The PDK used here is ASAP7 with modified .lib files: the timing, capacitance and power values were changed, while the .lef, .gds and wire RC files are unchanged. All results below are for the modified .lib, and differ from what the original PDK gives.

===== src/rtl/pcs_rx_block_sync.sv =====
// 64b/66b receive block synchronizer: hunts for sync-header alignment by slipping
// the gearbox, then declares and supervises block lock over 64-header windows.
module pcs_rx_block_sync #(
    parameter int DATA_WIDTH     = 32,
    parameter int SH_CNT_MAX     = 64,
    parameter int SH_INVALID_MAX = 16,
    parameter int SLIP_WAIT      = 32
) (
    input  logic                  i_clk,
    input  logic                  i_reset_n,
    input  logic [DATA_WIDTH-1:0] i_rx_data,
    input  logic [1:0]            i_rx_hdr,
    input  logic                  i_rx_hdr_valid,
    input  logic                  i_rx_data_valid,
    output logic                  o_rx_slip,
    output logic                  o_block_lock,
    output logic [DATA_WIDTH-1:0] o_rx_data,
    output logic [1:0]            o_rx_hdr,
    output logic                  o_rx_hdr_valid,
    output logic                  o_rx_valid
);

    localparam int WAIT_W = $clog2(SLIP_WAIT + 1);

    typedef enum logic [1:0] {
        ST_RESET_CNT,
        ST_TEST,
        ST_SLIP,
        ST_SLIP_WAIT
    } state_t;

    // A sync header is valid only when its two bits differ (01 data, 10 control).
    function automatic logic sh_valid(input logic [1:0] sh);
        return sh[1] ^ sh[0];
    endfunction

    state_t              state_q, state_d;
    logic [6:0]          sh_cnt_q, sh_cnt_d, sh_cnt_inc;
    logic [4:0]          sh_invalid_cnt_q, sh_invalid_cnt_d, sh_invalid_inc;
    logic [WAIT_W-1:0]   wait_cnt_q, wait_cnt_d;
    logic                lock_q, lock_d;
    logic                slip_q, slip_d;
    logic                hdr_event;

    logic [DATA_WIDTH-1:0] rx_data_q, rx_data_d;
    logic [1:0]            rx_hdr_q, rx_hdr_d;
    logic                  rx_hdr_valid_q, rx_hdr_valid_d;
    logic                  rx_valid_q, rx_valid_d;

    assign hdr_event      = i_rx_hdr_valid & i_rx_data_valid;
    assign sh_cnt_inc     = sh_cnt_q + 7'd1;
    assign sh_invalid_inc = sh_invalid_cnt_q + 5'd1;

    always_comb begin
        state_d          = state_q;
        sh_cnt_d         = sh_cnt_q;
        sh_invalid_cnt_d = sh_invalid_cnt_q;
        wait_cnt_d       = wait_cnt_q;
        lock_d           = lock_q;
        slip_d           = 1'b0;

        case (state_q)
            ST_RESET_CNT: begin
                sh_cnt_d         = '0;
                sh_invalid_cnt_d = '0;
                state_d          = ST_TEST;
            end

            ST_TEST: begin
                if (hdr_event) begin
                    sh_cnt_d = sh_cnt_inc;
                    if (sh_valid(i_rx_hdr)) begin
                        if (sh_cnt_inc == 7'(SH_CNT_MAX)) begin
                            if (sh_invalid_cnt_q == 5'd0) begin
                                lock_d = 1'b1;
                            end
                            state_d = ST_RESET_CNT;
                        end
                    end else begin
                        sh_invalid_cnt_d = sh_invalid_inc;
                        // Unlock takes priority over a window ending on the same header.
                        if (!lock_q || (sh_invalid_inc == 5'(SH_INVALID_MAX))) begin
                            lock_d  = 1'b0;
                            slip_d  = 1'b1;
                            state_d = ST_SLIP;
                        end else if (sh_cnt_inc == 7'(SH_CNT_MAX)) begin
                            state_d = ST_RESET_CNT;
                        end
                    end
                end
            end

            ST_SLIP: begin
                lock_d     = 1'b0;
                wait_cnt_d = '0;
                state_d    = ST_SLIP_WAIT;
            end

            ST_SLIP_WAIT: begin
                // The gearbox needs time to settle after a slip; pauses do not stretch this.
                if (wait_cnt_q == WAIT_W'(SLIP_WAIT - 1)) begin
                    state_d = ST_RESET_CNT;
                end else begin
                    wait_cnt_d = wait_cnt_q + WAIT_W'(1);
                end
            end

            default: begin
                state_d = ST_RESET_CNT;
            end
        endcase
    end

    always_ff @(posedge i_clk or negedge i_reset_n) begin
        if (!i_reset_n) begin
            state_q          <= ST_RESET_CNT;
            sh_cnt_q         <= '0;
            sh_invalid_cnt_q <= '0;
            wait_cnt_q       <= '0;
            lock_q           <= 1'b0;
            slip_q           <= 1'b0;
        end else begin
            state_q          <= state_d;
            sh_cnt_q         <= sh_cnt_d;
            sh_invalid_cnt_q <= sh_invalid_cnt_d;
            wait_cnt_q       <= wait_cnt_d;
            lock_q           <= lock_d;
            slip_q           <= slip_d;
        end
    end

    // Output register stage: data qualified with the lock seen in the same cycle.
    always_comb begin
        rx_data_d      = rx_data_q;
        rx_hdr_d       = rx_hdr_q;
        if (i_rx_data_valid) begin
            rx_data_d = i_rx_data;
            rx_hdr_d  = i_rx_hdr;
        end
        rx_hdr_valid_d = hdr_event;
        rx_valid_d     = i_rx_data_valid & lock_q;
    end

    always_ff @(posedge i_clk or negedge i_reset_n) begin
        if (!i_reset_n) begin
            rx_data_q      <= '0;
            rx_hdr_q       <= 2'b00;
            rx_hdr_valid_q <= 1'b0;
            rx_valid_q     <= 1'b0;
        end else begin
            rx_data_q      <= rx_data_d;
            rx_hdr_q       <= rx_hdr_d;
            rx_hdr_valid_q <= rx_hdr_valid_d;
            rx_valid_q     <= rx_valid_d;
        end
    end

    assign o_rx_slip      = slip_q;
    assign o_block_lock   = lock_q;
    assign o_rx_data      = rx_data_q;
    assign o_rx_hdr       = rx_hdr_q;
    assign o_rx_hdr_valid = rx_hdr_valid_q;
    assign o_rx_valid     = rx_valid_q;

endmodule


===== config.mk =====
export PLATFORM = asap7
export DESIGN_NAME = pcs_rx_block_sync
export DESIGN_NICKNAME = d
export VERILOG_FILES = /design/src/rtl/pcs_rx_block_sync.sv
export SDC_FILE = /design/constraint.sdc
export NUM_CORES = 1
export LEC_CHECK = 0
export ABC_CLOCK_PERIOD_IN_PS = 352
export BUFFER_PORTS_ARGS = -buffer_cell BUFx2_ASAP7_75t_R
export CAP_MARGIN = 5
export CORE_AREA = 1 1 12 9.5
export CORNER = WC
export DETAILED_ROUTE_END_ITERATION = 10
export DIE_AREA = 0 0 13 10.5
export PLACE_DENSITY = 0.76
export SLEW_MARGIN = 20
export SYNTH_ARGS = -nofsm -noshare
export SYNTH_HDL_FRONTEND = slang
export SYNTH_SLANG_ARGS = --single-unit
export WC_NLDM_LIB_FILES = /design/modified/asap7sc7p5t_AO_RVT_SS_nldm_211120.lib /design/modified/asap7sc7p5t_INVBUF_RVT_SS_nldm_220122.lib /design/modified/asap7sc7p5t_OA_RVT_SS_nldm_211120.lib /design/modified/asap7sc7p5t_SIMPLE_RVT_SS_nldm_211120.lib /design/modified/asap7sc7p5t_SEQ_RVT_SS_nldm_220123.lib

===== constraint.sdc =====
# times in ps, capacitances in fF
create_clock -name i_clk -period 352 [get_ports i_clk]
set_input_delay 88 -clock i_clk [delete_from_list [all_inputs] [get_ports i_clk]]
set_output_delay 88 -clock i_clk [all_outputs]
set_load 5 [all_outputs]

===== asap7_excerpts/config.mk =====
# Some lines of asap7/config.mk
# The design's config.mk overrides what is set with ?=.
export DONT_USE_CELLS          = *x1p*_ASAP7* *xp*_ASAP7*
export DONT_USE_CELLS          += SDF* ICG*
export MIN_ROUTING_LAYER       ?= M2
export MIN_CLK_ROUTING_LAYER   ?= M4
export MAX_ROUTING_LAYER       ?= M7

===== asap7_excerpts/tech.lef =====
# Some lines of asap7/lef/asap7_tech_1x_201209.lef
LAYER M1
  TYPE ROUTING ;
  DIRECTION VERTICAL ;
  PITCH 0.036 ;
  WIDTH 0.018 ;
END M1
LAYER M2
  TYPE ROUTING ;
  DIRECTION HORIZONTAL ;
  WIDTH 0.018 ;
  PITCH 0.045 0.036 ;
END M2
LAYER M3
  TYPE ROUTING ;
  DIRECTION VERTICAL ;
  PITCH 0.036 ;
  WIDTH 0.018 ;
END M3
LAYER M4
  TYPE ROUTING ;
  DIRECTION HORIZONTAL ;
  PITCH 0.048 ;
  WIDTH 0.024 ;
END M4
LAYER M5
  TYPE ROUTING ;
  DIRECTION VERTICAL ;
  PITCH 0.048 ;
  WIDTH 0.024 ;
END M5
LAYER M6
  TYPE ROUTING ;
  DIRECTION HORIZONTAL ;
  PITCH 0.064 ;
  WIDTH 0.032 ;
END M6
LAYER M7
  TYPE ROUTING ;
  DIRECTION VERTICAL ;
  PITCH 0.064 ;
  WIDTH 0.032 ;
  TYPE ROUTING ;
  DIRECTION VERTICAL ;
END M7
# Some lines of asap7/lef/asap7sc7p5t_28_R_1x_220121a.lef
SITE asap7sc7p5t
  CLASS CORE ;
  SIZE 0.054 BY 0.270 ;
END asap7sc7p5t

===== asap7_excerpts/setRC.tcl =====
# Some lines of asap7/setRC.tcl
# Resistance in kohm and capacitance in fF, per um of wire. Final timing uses extracted values instead.
set_layer_rc -layer M2 -resistance 4.62311E-02 -capacitance 1.84542E-01
set_layer_rc -layer M3 -resistance 3.63251E-02 -capacitance 1.53955E-01
set_layer_rc -layer M4 -resistance 2.03083E-02 -capacitance 1.89434E-01
set_layer_rc -layer M5 -resistance 1.93005E-02 -capacitance 1.71593E-01
set_layer_rc -layer M6 -resistance 1.18619E-02 -capacitance 1.76146E-01
set_layer_rc -layer M7 -resistance 1.25311E-02 -capacitance 1.47030E-01
set_wire_rc -signal -resistance 3.23151E-02 -capacitance 1.73323E-01
set_wire_rc -clock -resistance 5.13971E-02 -capacitance 1.44549E-01

===== asap7_excerpts/modified/cells.lib =====
/* modified .lib: these are not the original PDK's values */
/* An excerpt, not the whole library; the values are the modified ones that the flow read. Cells:
   for some kinds of gate, the type with the most total area after synthesis (run 1). Some cells of
   the worst setup path after synthesis (run 1) are included. Some of that path's arcs have their
   delay table, with only the index points near the path's slews and loads. Of an arc's conditions,
   only those that set its delay on the path are kept. The other tables are samples, cut to their
   first index points. Units and nominal conditions, the same in each file, are given once.
   Everything else is left out. */
/* /design/modified/asap7sc7p5t_AO_RVT_SS_nldm_211120.lib (modified) */
library (asap7sc7p5t_AO_RVT_SS_nldm_211120) {
  delay_model : table_lookup;
  capacitive_load_unit (1,ff);
  leakage_power_unit : "1pW";
  time_unit : "1ps";
  voltage_unit : "1V";
  nom_voltage : 0.63;
  lu_table_template (delay_template_7x7_x1) {
    variable_1 : input_net_transition;
    variable_2 : total_output_net_capacitance;
  }
  power_lut_template (power_template_7x7_x1) {
    variable_1 : input_transition_time;
    variable_2 : total_output_net_capacitance;
  }
  cell (AO21x1_ASAP7_75t_R) {
    area : 0.08748;
    leakage_power () {
      value : 1196.68;
    }
    pin (Y) {
      direction : output;
      function : "(A1 * A2) + (B)";
      internal_power () {
        related_pin : "B";
        when : "(!A1 * !A2)";
        rise_power (power_template_7x7_x1) {
          index_1 ("5, 10");
          index_2 ("0.72, 1.44, 2.88");
          values ( \
            "0.114769, 0.118534, 0.121411", \
            "0.111444, 0.115355, 0.118504" \
          );
        }
      }
    }
    pin (A1) {
      direction : input;
      capacitance : 0.40646;
    }
    pin (A2) {
      direction : input;
      capacitance : 0.417319;
    }
    pin (B) {
      direction : input;
      capacitance : 0.418021;
    }
  }
  cell (AO32x1_ASAP7_75t_R) {
    area : 0.11664;
    pin (Y) {
      direction : output;
      function : "(A1 * A2 * A3) + (B1 * B2)";
      timing () {
        related_pin : "B1";
        timing_sense : positive_unate;
        timing_type : combinational;
        when : "(A1 * A2 * !A3 * B2)";
        cell_rise (delay_template_7x7_x1) {
          index_1 ("20, 40");
          index_2 ("0.72, 1.44");
          values ( \
            "41.4858, 48.2127", \
            "48.526, 55.2441" \
          );
        }
      }
    }
    pin (A1) {
      direction : input;
      capacitance : 0.368913;
    }
    pin (A2) {
      direction : input;
      capacitance : 0.302455;
    }
    pin (A3) {
      direction : input;
      capacitance : 0.340612;
    }
    pin (B1) {
      direction : input;
      capacitance : 0.32816;
    }
    pin (B2) {
      direction : input;
      capacitance : 0.294744;
    }
  }
}
/* /design/modified/asap7sc7p5t_INVBUF_RVT_SS_nldm_220122.lib (modified) */
library (asap7sc7p5t_INVBUF_RVT_SS_nldm_211120) {
  lu_table_template (delay_template_7x7_x1) {
    variable_1 : input_net_transition;
    variable_2 : total_output_net_capacitance;
  }
  power_lut_template (power_template_7x7_x1) {
    variable_1 : input_transition_time;
    variable_2 : total_output_net_capacitance;
  }
  cell (BUFx2_ASAP7_75t_R) {
    area : 0.0729;
    leakage_power () {
      value : 848.655;
    }
    pin (Y) {
      direction : output;
      function : "A";
      timing () {
        related_pin : "A";
        timing_sense : positive_unate;
        timing_type : combinational;
        cell_fall (delay_template_7x7_x1) {
          index_1 ("10, 20");
          index_2 ("2.88, 5.76");
          values ( \
            "28.5385, 35.1836", \
            "31.5899, 38.226" \
          );
        }
      }
      internal_power () {
        related_pin : "A";
        rise_power (power_template_7x7_x1) {
          index_1 ("5, 10");
          index_2 ("1.44, 2.88, 5.76");
          values ( \
            "0.216356, 0.22621, 0.233922", \
            "0.213365, 0.222889, 0.230683" \
          );
        }
      }
    }
    pin (A) {
      direction : input;
      capacitance : 0.42546;
    }
  }
  cell (INVx1_ASAP7_75t_R) {
    area : 0.04374;
    leakage_power () {
      value : 459.653;
    }
    pin (Y) {
      direction : output;
      function : "!A";
      timing () {
        related_pin : "A";
        timing_sense : negative_unate;
        timing_type : combinational;
        cell_rise (delay_template_7x7_x1) {
          index_1 ("5, 10");
          index_2 ("0.72, 1.44");
          values ( \
            "8.74371, 12.8685", \
            "10.3008, 14.4541" \
          );
        }
      }
    }
    pin (A) {
      direction : input;
      capacitance : 0.463013;
    }
  }
}
/* /design/modified/asap7sc7p5t_OA_RVT_SS_nldm_211120.lib (modified) */
library (asap7sc7p5t_OA_RVT_SS_nldm_211120) {
  lu_table_template (delay_template_7x7_x1) {
    variable_1 : input_net_transition;
    variable_2 : total_output_net_capacitance;
  }
  cell (OAI21x1_ASAP7_75t_R) {
    area : 0.11664;
    leakage_power () {
      value : 782.776;
    }
    pin (Y) {
      direction : output;
      function : "(!A1 * !A2) + (!B)";
      timing () {
        related_pin : "A1";
        timing_sense : negative_unate;
        timing_type : combinational;
        cell_rise (delay_template_7x7_x1) {
          index_1 ("5, 10");
          index_2 ("0.72, 1.44, 2.88");
          values ( \
            "14.961, 19.5904, 28.7071", \
            "16.3577, 20.9651, 30.1474" \
          );
        }
      }
    }
    pin (A1) {
      direction : input;
      capacitance : 0.904851;
    }
    pin (A2) {
      direction : input;
      capacitance : 0.769443;
    }
    pin (B) {
      direction : input;
      capacitance : 1.02745;
    }
  }
}
/* /design/modified/asap7sc7p5t_SIMPLE_RVT_SS_nldm_211120.lib (modified) */
library (asap7sc7p5t_SIMPLE_RVT_SS_nldm_211120) {
  lu_table_template (delay_template_7x7_x1) {
    variable_1 : input_net_transition;
    variable_2 : total_output_net_capacitance;
  }
  cell (AND3x1_ASAP7_75t_R) {
    area : 0.08748;
    leakage_power () {
      value : 799.134;
    }
    pin (Y) {
      direction : output;
      function : "(A * B * C)";
      timing () {
        related_pin : "A";
        timing_sense : positive_unate;
        timing_type : combinational;
        cell_rise (delay_template_7x7_x1) {
          index_1 ("5, 10");
          index_2 ("0.72, 1.44, 2.88");
          values ( \
            "23.9486, 28.3052, 35.8633", \
            "24.8526, 29.1835, 36.7632" \
          );
        }
      }
    }
    pin (A) {
      direction : input;
      capacitance : 0.477341;
    }
    pin (B) {
      direction : input;
      capacitance : 0.444686;
    }
    pin (C) {
      direction : input;
      capacitance : 0.443998;
    }
  }
  cell (NAND2x1_ASAP7_75t_R) {
    area : 0.08748;
    leakage_power () {
      value : 489.552;
    }
    pin (Y) {
      direction : output;
      function : "(!A) + (!B)";
      timing () {
        related_pin : "B";
        timing_sense : negative_unate;
        timing_type : combinational;
        cell_rise (delay_template_7x7_x1) {
          index_1 ("10, 20, 40");
          index_2 ("0.72, 1.44");
          values ( \
            "13.4027, 18.1568", \
            "16.8461, 21.4269", \
            "22.1813, 28.2122" \
          );
        }
      }
    }
    pin (A) {
      direction : input;
      capacitance : 0.675176;
    }
    pin (B) {
      direction : input;
      capacitance : 0.674844;
    }
  }
  cell (NOR2x1_ASAP7_75t_R) {
    area : 0.08748;
    leakage_power () {
      value : 892.67;
    }
    pin (Y) {
      direction : output;
      function : "(!A * !B)";
      timing () {
        related_pin : "A";
        timing_sense : negative_unate;
        timing_type : combinational;
        cell_rise (delay_template_7x7_x1) {
          index_1 ("5, 10, 20");
          index_2 ("0.72, 1.44, 2.88");
          values ( \
            "11.2952, 15.0618, 22.5127", \
            "12.6172, 16.4117, 23.8933", \
            "14.9058, 18.7287, 26.2557" \
          );
        }
      }
    }
    pin (A) {
      direction : input;
      capacitance : 1.02482;
    }
    pin (B) {
      direction : input;
      capacitance : 1.04166;
    }
  }
  cell (OR3x1_ASAP7_75t_R) {
    area : 0.08748;
    leakage_power () {
      value : 540.783;
    }
    pin (Y) {
      direction : output;
      function : "(A) + (B) + (C)";
    }
    pin (A) {
      direction : input;
      capacitance : 0.411884;
    }
    pin (B) {
      direction : input;
      capacitance : 0.383177;
    }
    pin (C) {
      direction : input;
      capacitance : 0.383568;
    }
  }
  cell (OR4x1_ASAP7_75t_R) {
    area : 0.10206;
    pin (Y) {
      direction : output;
      function : "(A) + (B) + (C) + (D)";
      timing () {
        related_pin : "A";
        timing_sense : positive_unate;
        timing_type : combinational;
        cell_fall (delay_template_7x7_x1) {
          index_1 ("20, 40, 80, 160");
          index_2 ("0.72, 1.44");
          values ( \
            "35.6113, 39.8981", \
            "38.9225, 43.2024", \
            "45.739, 50.1236", \
            "55.3598, 59.8127" \
          );
        }
      }
    }
    pin (A) {
      direction : input;
      capacitance : 0.415491;
    }
    pin (B) {
      direction : input;
      capacitance : 0.38241;
    }
    pin (C) {
      direction : input;
      capacitance : 0.37939;
    }
    pin (D) {
      direction : input;
      capacitance : 0.39371;
    }
  }
  cell (TIEHIx1_ASAP7_75t_R) {
    area : 0.04374;
    leakage_power () {
      value : 0.485264;
    }
    pin (H) {
      direction : output;
      function : "1";
    }
  }
  cell (XOR2x2_ASAP7_75t_R) {
    area : 0.16038;
    leakage_power () {
      value : 1250.78;
    }
    pin (Y) {
      direction : output;
      function : "(A * !B) + (!A * B)";
      timing () {
        related_pin : "A";
        timing_sense : positive_unate;
        timing_type : combinational;
        when : "!B";
        cell_rise (delay_template_7x7_x1) {
          index_1 ("5, 10, 20");
          index_2 ("1.44, 2.88, 5.76");
          values ( \
            "23.0016, 27.2531, 34.5783", \
            "24.0158, 28.2582, 35.5783", \
            "25.763, 30.0052, 37.3136" \
          );
        }
      }
    }
    pin (A) {
      direction : input;
      capacitance : 0.847255;
    }
    pin (B) {
      direction : input;
      capacitance : 0.901156;
    }
  }
}
/* /design/modified/asap7sc7p5t_SEQ_RVT_SS_nldm_220123.lib (modified) */
library (asap7sc7p5t_SEQ_RVT_SS_nldm_220123) {
  lu_table_template (delay_template_7x7) {
    variable_1 : input_net_transition;
    variable_2 : total_output_net_capacitance;
  }
  power_lut_template (passive_power_template_7x1) {
    variable_1 : input_transition_time;
  }
  cell (DFFASRHQNx1_ASAP7_75t_R) {
    area : 0.37908;
    leakage_power () {
      value : 1721.89;
    }
    pin (QN) {
      direction : output;
      function : "IQN";
      timing () {
        related_pin : "CLK";
        timing_sense : non_unate;
        timing_type : rising_edge;
        cell_fall (delay_template_7x7) {
          index_1 ("5, 10, 20");
          index_2 ("1.44, 2.88, 5.76");
          values ( \
            "97.7713, 113.244, 135.644", \
            "99.7912, 115.268, 137.652", \
            "103.8, 119.282, 141.676" \
          );
        }
      }
    }
    pin (CLK) {
      direction : input;
      capacitance : 0.316807;
      internal_power () {
        when : "(!D * !RESETN * !SETN * !QN)";
        rise_power (passive_power_template_7x1) {
          index_1 ("5, 10");
          values ( \
            "0.399064, 0.396108" \
          );
        }
      }
    }
    pin (D) {
      direction : input;
      capacitance : 0.385302;
    }
    pin (RESETN) {
      direction : input;
      capacitance : 0.513938;
    }
    pin (SETN) {
      direction : input;
      capacitance : 0.749279;
    }
    ff (IQN,IQNN) {
      clear : "!SETN";
      clocked_on : "CLK";
      next_state : "!D";
      preset : "!RESETN";
    }
  }
}

# results with the modified .lib
Use of the excerpt's cells after synthesis (run 1):

Cells by type
* DFFASRHQNx1: number 58, total area 21.987 um2
* BUFx2: number 52, total area 3.791 um2
* AO21x1: number 41, total area 3.587 um2
* NOR2x1: number 34, total area 2.974 um2
* INVx1: number 51, total area 2.231 um2
* OAI21x1: number 9, total area 1.050 um2
* OR3x1: number 10, total area 0.875 um2
* NAND2x1: number 7, total area 0.612 um2
* AND3x1: number 6, total area 0.525 um2
* OR4x1: number 5, total area 0.510 um2
* XOR2x2: number 3, total area 0.481 um2
* AO32x1: number 1, total area 0.117 um2
* TIEHIx1: number 1, total area 0.044 um2
* other types (19): number 48, total area 5.613 um2
* all cells: number 326, total area 44.396 um2

Cell delays on the worst setup path before layout (run 1):

OpenSTA, ideal clock, no wires.

* path kind: register to register
* launch clock arrival: 0.0 ps

Arc by arc
* DFFASRHQNx1: arc CLK to QN, edges rise to fall, input slew 0.0 ps, fanout 6, load 3.40 fF, cell delay 115.3 ps, output arrival 115.3 ps
* OR4x1: arc A to Y, edges fall to fall, input slew 70.8 ps, fanout 1, load 0.43 fF, cell delay 42.4 ps, output arrival 157.7 ps
* BUFx2: arc A to Y, edges fall to fall, input slew 13.9 ps, fanout 7, load 4.04 fF, cell delay 32.4 ps, output arrival 190.1 ps
* OR4x1: arc D to Y, edges fall to fall, input slew 23.0 ps, fanout 1, load 0.67 fF, cell delay 40.7 ps, output arrival 230.7 ps
* NAND2x1: arc B to Y, edges fall to rise, input slew 14.9 ps, fanout 2, load 0.75 fF, cell delay 15.3 ps, output arrival 246.0 ps
* AO32x1: arc B1 to Y, edges rise to rise, input slew 21.1 ps, fanout 1, load 0.43 fF, cell delay 39.1 ps, output arrival 285.1 ps
* BUFx2: arc A to Y, edges rise to rise, input slew 19.4 ps, fanout 1, load 0.39 fF, cell delay 21.7 ps, output arrival 306.8 ps

* arrival time: 306.8 ps
* data required time: 316.6 ps
* path slack: 9.8 ps

# results with the modified .lib
==> impl_metrics.py, run 1 <==
metrics = {
    "layout": {
        "fillerInstances": 506,
        "regArea_sq_um": 22.0,
        "drive_above_1_share_pct": 31.4,
        "multi_input_area_sq_um": 15.4,
        "area_growth_pct": 18.6,
        "layout.cells.most_common": "BUFx2",
        "n_antenna_cell": 0,
        "fin_cells": 489,
        "final_nets": 460,
        "final_cell_mix": "BUFx2, DFFASRHQNx1, TIEHIx1",
        "fin_area_sq_um": 52.6,
    },
    "timing": {
        "finClkSkew_ps": 4.09,
        "timing.hold.ws_ps": 11.4,
        "rsz0062_at_grt": "no",
        "layout_min_cycle_time_ps": 324,
        "setup_slack_ps": 27.8,
        "fmaxAchievable_mhz": 3080,
        "setup_violations": 0,
        "final.setup.tns_ps": 0,
        "slew_viol_final": 0,
        "slew_headroom_pct": 57.5,
        "tightest_slew_ps": 136,
        "hold_viol": 0,
        "period_share_pct": 92.1,
    },
    "floorplanning": {
        "num_rows": 31,
        "initial_core_util_pct": 48.4,
        "io_pins": 76,
        "fp.dieArea_sq_um": 137,
        "dieWidth_um": 13,
        "die_h_um": 10.5,
        "design.core.area_sq_um": 91.8,
    },
    "yosys": {
        "postSynthAreaPerCell_sq_um": 0.136,
        "ys_seq_area_share_pct": 49.5,
        "ys_ff_latch": 58,
        "synth_top_area_share_pct": 49.5,
        "yosysWarnings": 1,
        "netlist_area_sq_um": 44.4,
        "synth_area_leader_cell": "DFFASRHQNx1",
        "yosys-top-cells-area": "DFFASRHQNx1, BUFx2, AO21x1",
        "synth_cell_types": 32,
        "synth_cells": 326,
    },
    "clock_network": {
        "cts_made_buffers": 9,
        "cts_tree": "done",
        "cts.sink_count": 58,
        "ctsRootBufferMaster": "BUFx4",
        "ctsResizeCount": 0,
        "path_clk_slew_ps": 24,
        "cts_hold_buf": 0,
        "insertion_delay_ps": 70,
        "postCtsSetupBuffers": 0,
        "cts_max_path_buffers": 2,
        "h-tree-depth": 3,
    },
    "worst_setup_path": {
        "r2r-end": "sh_invalid_cnt_q[1]",
        "cp-start-kind": "flip-flop",
        "crit_family": "compound AO/OA/AOI/OAI gates",
        "cp_common_cell": "AO21x1",
        "crit_chain": "BUFx6f -> NAND3x1 -> OA21x2 -> AO21x1 -> AO21x1",
        "worst_setup_path_end_kind": "flip-flop",
        "r2r_setup_slack_ps": 28,
        "slowest_stage": "DFFASRHQNx1",
        "cp.required_ps": 390,
        "rr_startpoint": "state_q[1]",
        "critPathKind": "flip-flop to flip-flop",
        "max_stage_delay_ps": 106,
        "worst-path-buf-inv": 1,
        "cp_max_fo": 15,
        "rr_worst_depth": 5,
        "arrival_ps": 363,
    },
    "pwr": {
        "p_sw_share_pct": 22.2,
        "internal_power_mw": 0.547,
        "pwr-share-seq_pct": 46.2,
        "switchingPower_mw": 0.156,
        "p_per_area_mw_per_mm2": 13400,
        "clkPwrFrac_pct": 23.4,
        "power_frac_comb_pct": 30.4,
        "ir_drop_uv": 4640,
        "leakage_nw": 239,
    },
    "global_route": {
        "grt_usage_pct": 7.13,
        "gr-total-overflow": 0,
        "grt_max_degree": 68,
        "grt_pass1_vias": 2837,
        "grt_pass1_wl_um": 1270,
    },
    "run": {
        "timing.max_cap.violations": 0,
    },
    "route": {
        "ant_nets": 0,
        "route.detailed.drc": 0,
        "via_per_inst": 5.99,
        "wire_per_inst_um": 1.55,
        "drtPass1Iterations": 3,
        "vias": 2927,
        "routed_wl_um": 757,
        "drt_iter0_markers": 115,
    },
    "placed_design": {
        "dpl_cell_area_sq_um": 50.7,
        "dp_hpwl_um": 572,
        "dp_slack_ps": 33.0,
        "gp_congestion": 0.527,
        "portBuffers": 75,
        "dp.cells": 473,
    },
    "min_path": {
        "hp-class": "primary input to asynchronous set/reset pin",
    },
    "outcome": {
        "status": "finished, final reports clean",
    },
}
[routing by layer]
layer	routed length, um	global-route usage (%)	vias up
M3	359	13.6	165
M7	0	0	-
M2	274	15.3	1578
M1	-	-	1132
M4	75	3.17	52
M6	0	0	0
M5	47	3.20	0
[worst max-delay path by stage]
stage | from | endpoint | slack (ps) | depth (start not counted)
final | state_q[1] | sh_invalid_cnt_q[1] | 28 | 5
after global routing | o_rx_hdr[0] | o_rx_hdr[0] | 18 | 2
after CTS | o_rx_hdr[0] | o_rx_hdr[0] | 25 | 2
after detailed placement | state_q[1] | sh_invalid_cnt_q[1] | 33 | 5
after global placement | state_q[1] | sh_invalid_cnt_q[1] | 40 | 5
after floorplan | wait_cnt_q[1] | wait_cnt_q[3] | 10 | 6
[logic make-up after synthesis]
logic type | after synthesis | share of synthesized area, %
XOR/XNOR | 4 | 1.44
buffers and inverters | 111 | 15.8
other | 1 | 0.0985
AND/OR/NAND/NOR | 81 | 17.2
AO/OA/AOI/OAI | 71 | 16.0
flip-flops | 58 | 49.5
[power by group through the flow]
stage	registers (mW)	logic (mW)	clock network, mW
final	0.325	0.214	0.165
after global routing	0.327	0.224	0.171
after CTS	0.325	0.215	0.167
after detailed placement	0.330	0.214	0
after global placement	0.329	0.211	0
after floorplan	0.332	0.199	0
[sequential cells by signal, indices dropped and copies added (netlist names)]
register,cells
o_block_lock,1
o_rx_data,32
o_rx_hdr,2
o_rx_hdr_valid,1
o_rx_slip,1
o_rx_valid,1
sh_cnt_q,7
sh_invalid_cnt_q,5
state_q,2
wait_cnt_q,6
[layout make-up]
type | instances | area share (%)
well taps | 62 | 3.43
flip-flops and latches | 58 | 41.8
clock inverters | 4 | 0.637
tie cells | 58 | 4.82
inverters | 52 | 4.35
clock buffers | 12 | 3.10
multi-input cells | 156 | 29.2
repair buffers | 87 | 12.7
[Yosys cell counts]
| master | count |
|---|---|
| OA31x2 | 1 |
| NAND3x1 | 1 |
| AND2x2 | 5 |
| OR5x2 | 1 |
| XOR2x2 | 3 |
| TIEHIx1 | 1 |
| AO21x1 | 41 |
| AOI22x1 | 1 |
| DFFASRHQNx1 | 58 |
| AOI21x1 | 3 |
| OR3x1 | 10 |
| OA211x2 | 6 |
| OR5x1 | 3 |
| OR4x1 | 5 |
| AND4x1 | 2 |
| BUFx6f | 4 |
| BUFx2 | 52 |
| NAND2x1 | 7 |
| BUFx8 | 1 |
| INVx1 | 51 |
| NAND2x2 | 1 |
| NOR3x1 | 2 |
| OR2x2 | 3 |
| XNOR2x2 | 1 |
| BUFx3 | 2 |
| AO32x1 | 1 |
| AND3x1 | 6 |
| INVx2 | 1 |
| OA21x2 | 9 |
| AND5x1 | 1 |
| OAI21x1 | 9 |
| NOR2x1 | 34 |
[worst register-to-register path, stage delays in order (launching register included)]
cell         delay, ps
DFFASRHQNx1        106
BUFx6f              38
NAND3x1             30
OA21x2              56
AO21x1              34
AO21x1              28
[through the flow]
step                utilization, %  total power [mW]
floorplan                        -             0.531
CTS                           57.4             0.707
global route                  57.4             0.722
global placement              55.2             0.541
finish                        57.4             0.704
detailed placement            55.2             0.544
Note: power is estimated with default switching activity, not from simulation.
==> inputs of run 2 (changes only) <==
ABC_AREA = 1   (was default)
CORE_AREA = 1 1 11.9 9.4   (was 1 1 12 9.5)
DIE_AREA = 0 0 12.9 10.4   (was 0 0 13 10.5)
# results with the modified .lib
==> impl_metrics.py, run 2 <==
metrics = {
    "yosys": {
        "synth_cell_types": 28,
        "yosys-top-cells-area": "DFFASRHQNx1, NOR2x1, AO21x1",
        "ys_seq_area_share_pct": 50.7,
        "ys_ff_latch": 58,
        "ys_dominant_reg_cell": "DFFASRHQNx1",
        "synthArstFlopShare_pct": 100,
        "netlist_area_sq_um": 43.4,
        "yosysWarnings": 1,
        "yosys.cell_count.top_type": "DFFASRHQNx1",
        "synth_area_leader_cell": "DFFASRHQNx1",
        "synth_top_cells_by_count": "DFFASRHQNx1, INVx1, NOR2x1",
        "synth_cells": 316,
        "synth_top_area_share_pct": 50.7,
        "postSynthAreaPerCell_sq_um": 0.137,
    },
    "layout": {
        "layout.cells.most_common": "BUFx2",
        "final_nets": 460,
        "fin_area_sq_um": 52.2,
        "area_growth_pct": 20.4,
        "drive_above_1_share_pct": 29.1,
        "fillerInstances": 489,
        "utilization_pct": 59.4,
        "n_antenna_cell": 0,
        "largest_reg_flops": 32,
        "final_cell_mix": "BUFx2, DFFASRHQNx1, TIEHIx1",
    },
    "route": {
        "wl_m4_um": 78,
        "wl_m2_um": 276,
        "vias": 2800,
        "route.detailed.drc": 0,
        "ant_nets": 0,
        "via_per_inst": 5.76,
        "route.m3.wl_um": 337,
        "routed_wl_um": 744,
        "drtPass1Iterations": 4,
        "wire_per_inst_um": 1.53,
        "drt_iter0_markers": 75,
    },
    "worst_setup_path": {
        "r2r-end": "sh_invalid_cnt_q[4]",
        "cp.required_ps": 390,
        "arrival_ps": 362,
        "endpoint": "sh_invalid_cnt_q[4]",
        "rr_worst_depth": 8,
        "crit_start": "state_q[1]",
        "cp_max_fo": 4,
        "slowest_stage": "DFFASRHQNx1",
        "critPathKind": "flip-flop to flip-flop",
        "cp_common_cell": "NOR2x2",
        "worst_setup_path_end_kind": "flip-flop",
        "cp-start-kind": "flip-flop",
        "crit_chain": "INVx4 -> NOR2x2 -> INVx1 -> NOR2x1 -> NOR2x2 -> INVx2 -> OAI21x1 -> AND3x2",
        "max_stage_delay_ps": 116,
        "rr_startpoint": "state_q[1]",
        "r2r_setup_slack_ps": 28,
    },
    "timing": {
        "finClkSkew_ps": 4.10,
        "tightest_slew_ps": 142,
        "setup_violations": 0,
        "slew_viol_final": 0,
        "final.setup.tns_ps": 0,
        "hold_viol": 0,
        "layout_min_cycle_time_ps": 324,
        "slew_headroom_pct": 55.6,
        "fmaxAchievable_mhz": 3090,
        "rsz0062_at_grt": "no",
        "period_share_pct": 92.0,
    },
    "clock_network": {
        "cts.sink_count": 58,
        "cts_hold_buf": 0,
        "cts_tree": "done",
        "h-tree-depth": 3,
        "ctsRootBufferMaster": "BUFx4",
        "ctsResizeCount": 0,
        "path_clk_slew_ps": 23,
        "cts_made_buffers": 9,
        "cts_max_path_buffers": 2,
        "insertion_delay_ps": 69,
    },
    "placed_design": {
        "portBuffers": 75,
        "dp_hpwl_um": 567,
        "gp_congestion": 0.529,
        "dpl_cell_area_sq_um": 50.4,
    },
    "global_route": {
        "grt_usage_pct": 7.04,
        "grt_max_degree": 70,
        "grt_pass1_wl_um": 1220,
        "gr-total-overflow": 0,
        "grt_pass1_vias": 2680,
    },
    "floorplanning": {
        "design.core.area_sq_um": 87.9,
        "initial_core_util_pct": 49.3,
        "dieWidth_um": 12.9,
        "die_h_um": 10.4,
        "num_rows": 30,
        "fp.dieArea_sq_um": 134,
        "io_pins": 76,
    },
    "pwr": {
        "p_per_area_mw_per_mm2": 13100,
        "leakage_nw": 240,
        "power.total_mw": 0.682,
        "ir_drop_uv": 5750,
    },
    "run": {
        "timing.max_cap.violations": 0,
    },
    "outcome": {
        "status": "finished, final reports clean",
    },
    "min_path": {
        "hp-class": "primary input to asynchronous set/reset pin",
    },
}
-- run 2: cell types whose count changed after synthesis, moves of 3 or more --
| cell | change |
|---|---|
| OR5x1 | -3 |
| OA21x2 | -9 |
| INVx2 | +4 |
| OAI22x1 | +5 |
| OA211x2 | -6 |
| BUFx2 | -7 |
| XNOR2x2 | +3 |
| NOR2x1 | +15 |
-- run 2: worst min path at each step --
| stage | cells after the start | endpoint |
|---|---|---|
| after CTS | 1 | sh_invalid_cnt_q[4] |
| after global routing | 1 | sh_invalid_cnt_q[1] |
| after global placement | 1 | sh_cnt_q[4] |
| final | 1 | sh_invalid_cnt_q[4] |
| after detailed placement | 1 | sh_cnt_q[4] |
| after floorplan | 0 | o_block_lock |
-- run 2: layout make-up --
cell class | count | area [sq um] | share of cell area [%]
clock buffers | 12 | 1.50 | 2.88
clock inverters | 3 | 0.248 | 0.475
inverters | 56 | 2.57 | 4.91
multi-input cells | 153 | 15.1 | 28.8
flip-flops and latches | 58 | 22.0 | 42.1
well taps | 60 | 1.75 | 3.35
tie cells | 58 | 2.54 | 4.86
repair buffers | 86 | 6.56 | 12.6
-- run 2: logic make-up after synthesis --
logic type                count (synthesis)  share of synthesized area [%]
AOI/OAI and AO/OA                        59                           13.6
xor gates and xnor gates                  6                           2.22
buffers and inverters                   104                           14.5
DFF                                      58                           50.7
other                                     1                          0.101
and+or+nand+nor                          88                           18.9
-- run 2: report_power, final --
part | internal, mW | switching, mW | total [mW]
logic | 0.117 | 0.0980 | 0.215
clock network | 0.102 | 0.0455 | 0.148
registers | 0.298 | 0.0215 | 0.320
total | 0.517 | 0.165 | 0.682
-- run 2: per-layer routing --
layer | track usage (%) | part of all wire, % | up-vias
M7 | 0 | 0 | -
M6 | 0 | 0 | 0
M5 | 3.46 | 7.0 | 0
M4 | 3.46 | 10 | 57
M3 | 12.6 | 45 | 163
M2 | 15.6 | 37 | 1489
M1 | - | - | 1091
-- run 2: critical path: cells and delay by family (launching register included) --
family,cells,cell delay [ps]
AOI/OAI and AO/OA,1,17
DFF,1,116
and+or+nand+nor,4,98
buffers and inverters,3,61
-- run 2: repair_timing --
action / 4_1_cts / 5_1_grt
setup buffers: 0 / 1
endpoints found under the hold margin: 0 / 0
endpoints found under the setup margin: 0 / 1
-- run 2: per-stage QoR --
step | std cells | worst slack, ps | hold slack (ps)
3_3_place_gp | 470 | 34.5 | 86.7
2_1_floorplan | 373 | 12.4 | 57.2
4_1_cts | 485 | 2.00 | 20.6
6_report | 486 | 28.0 | 19.6
5_1_grt | 486 | 14.0 | 20.7
3_5_place_dp | 470 | 28.4 | 86.6
==> inputs of run 3 (changes only) <==
CTS_BUF_LIST = BUFx4_ASAP7_75t_R BUFx8_ASAP7_75t_R BUFx16f_ASAP7_75t_R   (was default)
# results with the modified .lib
==> impl_metrics.py, run 3 (synthesis gave the netlist of run 2 again) <==
metrics = {
    "pwr": {
        "leakage_nw": 237,
        "ir_drop_uv": 5610,
        "p_per_area_mw_per_mm2": 12600,
    },
    "timing": {
        "layout_min_cycle_time_ps": 324,
        "slew_headroom_pct": 55.5,
        "setup_violations": 0,
        "final.setup.tns_ps": 0,
        "period_share_pct": 92.0,
        "tightest_slew_ps": 142,
        "fmaxAchievable_mhz": 3090,
        "slew_viol_final": 0,
        "finClkSkew_ps": 4.06,
        "hold_viol": 0,
        "timing.hold.ws_ps": 19.7,
        "rsz0062_at_grt": "no",
        "setup_slack_ps": 28.2,
    },
    "floorplanning": {
        "die_h_um": 10.4,
        "num_rows": 30,
        "io_pins": 76,
        "dieWidth_um": 12.9,
        "fp.dieArea_sq_um": 134,
        "design.core.area_sq_um": 87.9,
        "initial_core_util_pct": 49.3,
    },
    "route": {
        "routed_wl_um": 742,
        "drt_iter0_markers": 68,
        "vias": 2791,
        "wire_per_inst_um": 1.53,
        "ant_nets": 0,
        "drtPass1Iterations": 4,
        "via_per_inst": 5.74,
        "route.detailed.drc": 0,
    },
    "clock_network": {
        "ctsRootBufferMaster": "BUFx4",
        "cts_tree": "done",
        "h-tree-depth": 3,
        "path_clk_slew_ps": 23,
        "cts.sink_count": 58,
        "cts_max_path_buffers": 2,
        "insertion_delay_ps": 69,
        "ctsResizeCount": 0,
        "cts_made_buffers": 9,
    },
    "layout": {
        "drive_above_1_share_pct": 29.1,
        "fin_cells": 486,
        "final_cell_mix": "BUFx2, DFFASRHQNx1, TIEHIx1",
        "n_antenna_cell": 0,
        "layout.cells.most_common": "BUFx2",
        "area_growth_pct": 19.7,
        "fillerInstances": 494,
        "largest_reg_flops": 32,
        "final_nets": 460,
    },
    "worst_setup_path": {
        "worst_setup_path_end_kind": "flip-flop",
        "critPathKind": "flip-flop to flip-flop",
        "cp-start-kind": "flip-flop",
        "cp.required_ps": 390,
        "max_stage_delay_ps": 116,
        "arrival_ps": 362,
        "slowest_stage": "DFFASRHQNx1",
        "cp_common_cell": "NOR2x2",
        "cp_max_fo": 4,
        "crit_chain": "INVx4 -> NOR2x2 -> INVx1 -> NOR2x1 -> NOR2x2 -> INVx2 -> OAI21x1 -> AND3x2",
    },
    "global_route": {
        "grt_pass1_vias": 2671,
        "grt_pass1_wl_um": 1210,
        "gr-total-overflow": 0,
        "grt_max_degree": 70,
        "grt_usage_pct": 7.03,
    },
    "min_path": {
        "hp-class": "primary input to asynchronous set/reset pin",
    },
    "placed_design": {
        "dp.cells": 470,
        "dp_hpwl_um": 567,
        "gp_congestion": 0.529,
        "portBuffers": 75,
        "dp_slack_ps": 28.4,
    },
    "outcome": {
        "status": "finished, final reports clean",
    },
    "run": {
        "timing.max_cap.violations": 0,
    },
}
## run 3: cell types whose count changed in the layout (fill, tap and decap cells not counted)
cell	before	now
INVx2	5	7
BUFx10	2	0
## run 3: layout make-up
type                       count  area (sq um)  area share [%]
sequential                    58          22.0            42.3
clock inverter                 5         0.365           0.702
tie                           58          2.54            4.89
timing repair buffer          86          6.56            12.6
inverter                      56          2.57            4.94
multi-input combinational    153          15.1            29.0
tap                           60          1.75            3.37
clock buffer                  10          1.09            2.11
## run 3: where the power goes
part,switching [mW],internal (mW)
sequential,0.0215,0.298
clock,0.0454,0.0748
combinational,0.0978,0.117
total,0.165,0.490
## run 3: timing repair
item / 4_1_cts / 5_1_grt
endpoints found under the hold margin: 0 / 0
hold buffers: 0 / 0
endpoints found under the setup margin: 0 / 1
setup buffers: 0 / 1
## run 3: path summary, 6_finish.rpt
check | depth (start not counted) | to | start | slack, ps
min in group i_clk | 3 | o_rx_hdr_valid | i_rx_hdr_valid | 38
worst min register to register | 1 | sh_cnt_q[4] | sh_cnt_q[4] | 89
max in group asynchronous | 2 | wait_cnt_q[5] | i_reset_n | 240
worst min-delay path | 1 | sh_invalid_cnt_q[4] | i_reset_n | 20
worst max register to register | 8 | sh_invalid_cnt_q[4] | state_q[1] | 28
worst max-delay path | 8 | sh_invalid_cnt_q[4] | state_q[1] | 28
## run 3: layer usage
metal	GRT usage [%]	vias to the layer above	wire length, um
M4	3.49	57	79
M6	0	0	0
M1	-	1091	-
M7	0	-	0
M5	3.40	0	51
M2	15.6	1482	276
M3	12.6	161	333
## run 3: worst max-delay path, delay by kind of cell (launching register included)
family	cells	cell delay (ps)
and+or+nand+nor	4	98
DFF	1	116
AOI/OAI and AO/OA	1	17
buffers and inverters	3	61
## run 3: stage by stage
stage	utilization [%]	power, mW	instance area [sq um]
floorplan	-	0.505	45.9
global route	59.1	0.673	51.9
global placement	57.3	0.534	50.4
detailed placement	57.3	0.537	50.4
CTS	59.0	0.655	51.8
finish	59.1	0.655	51.9
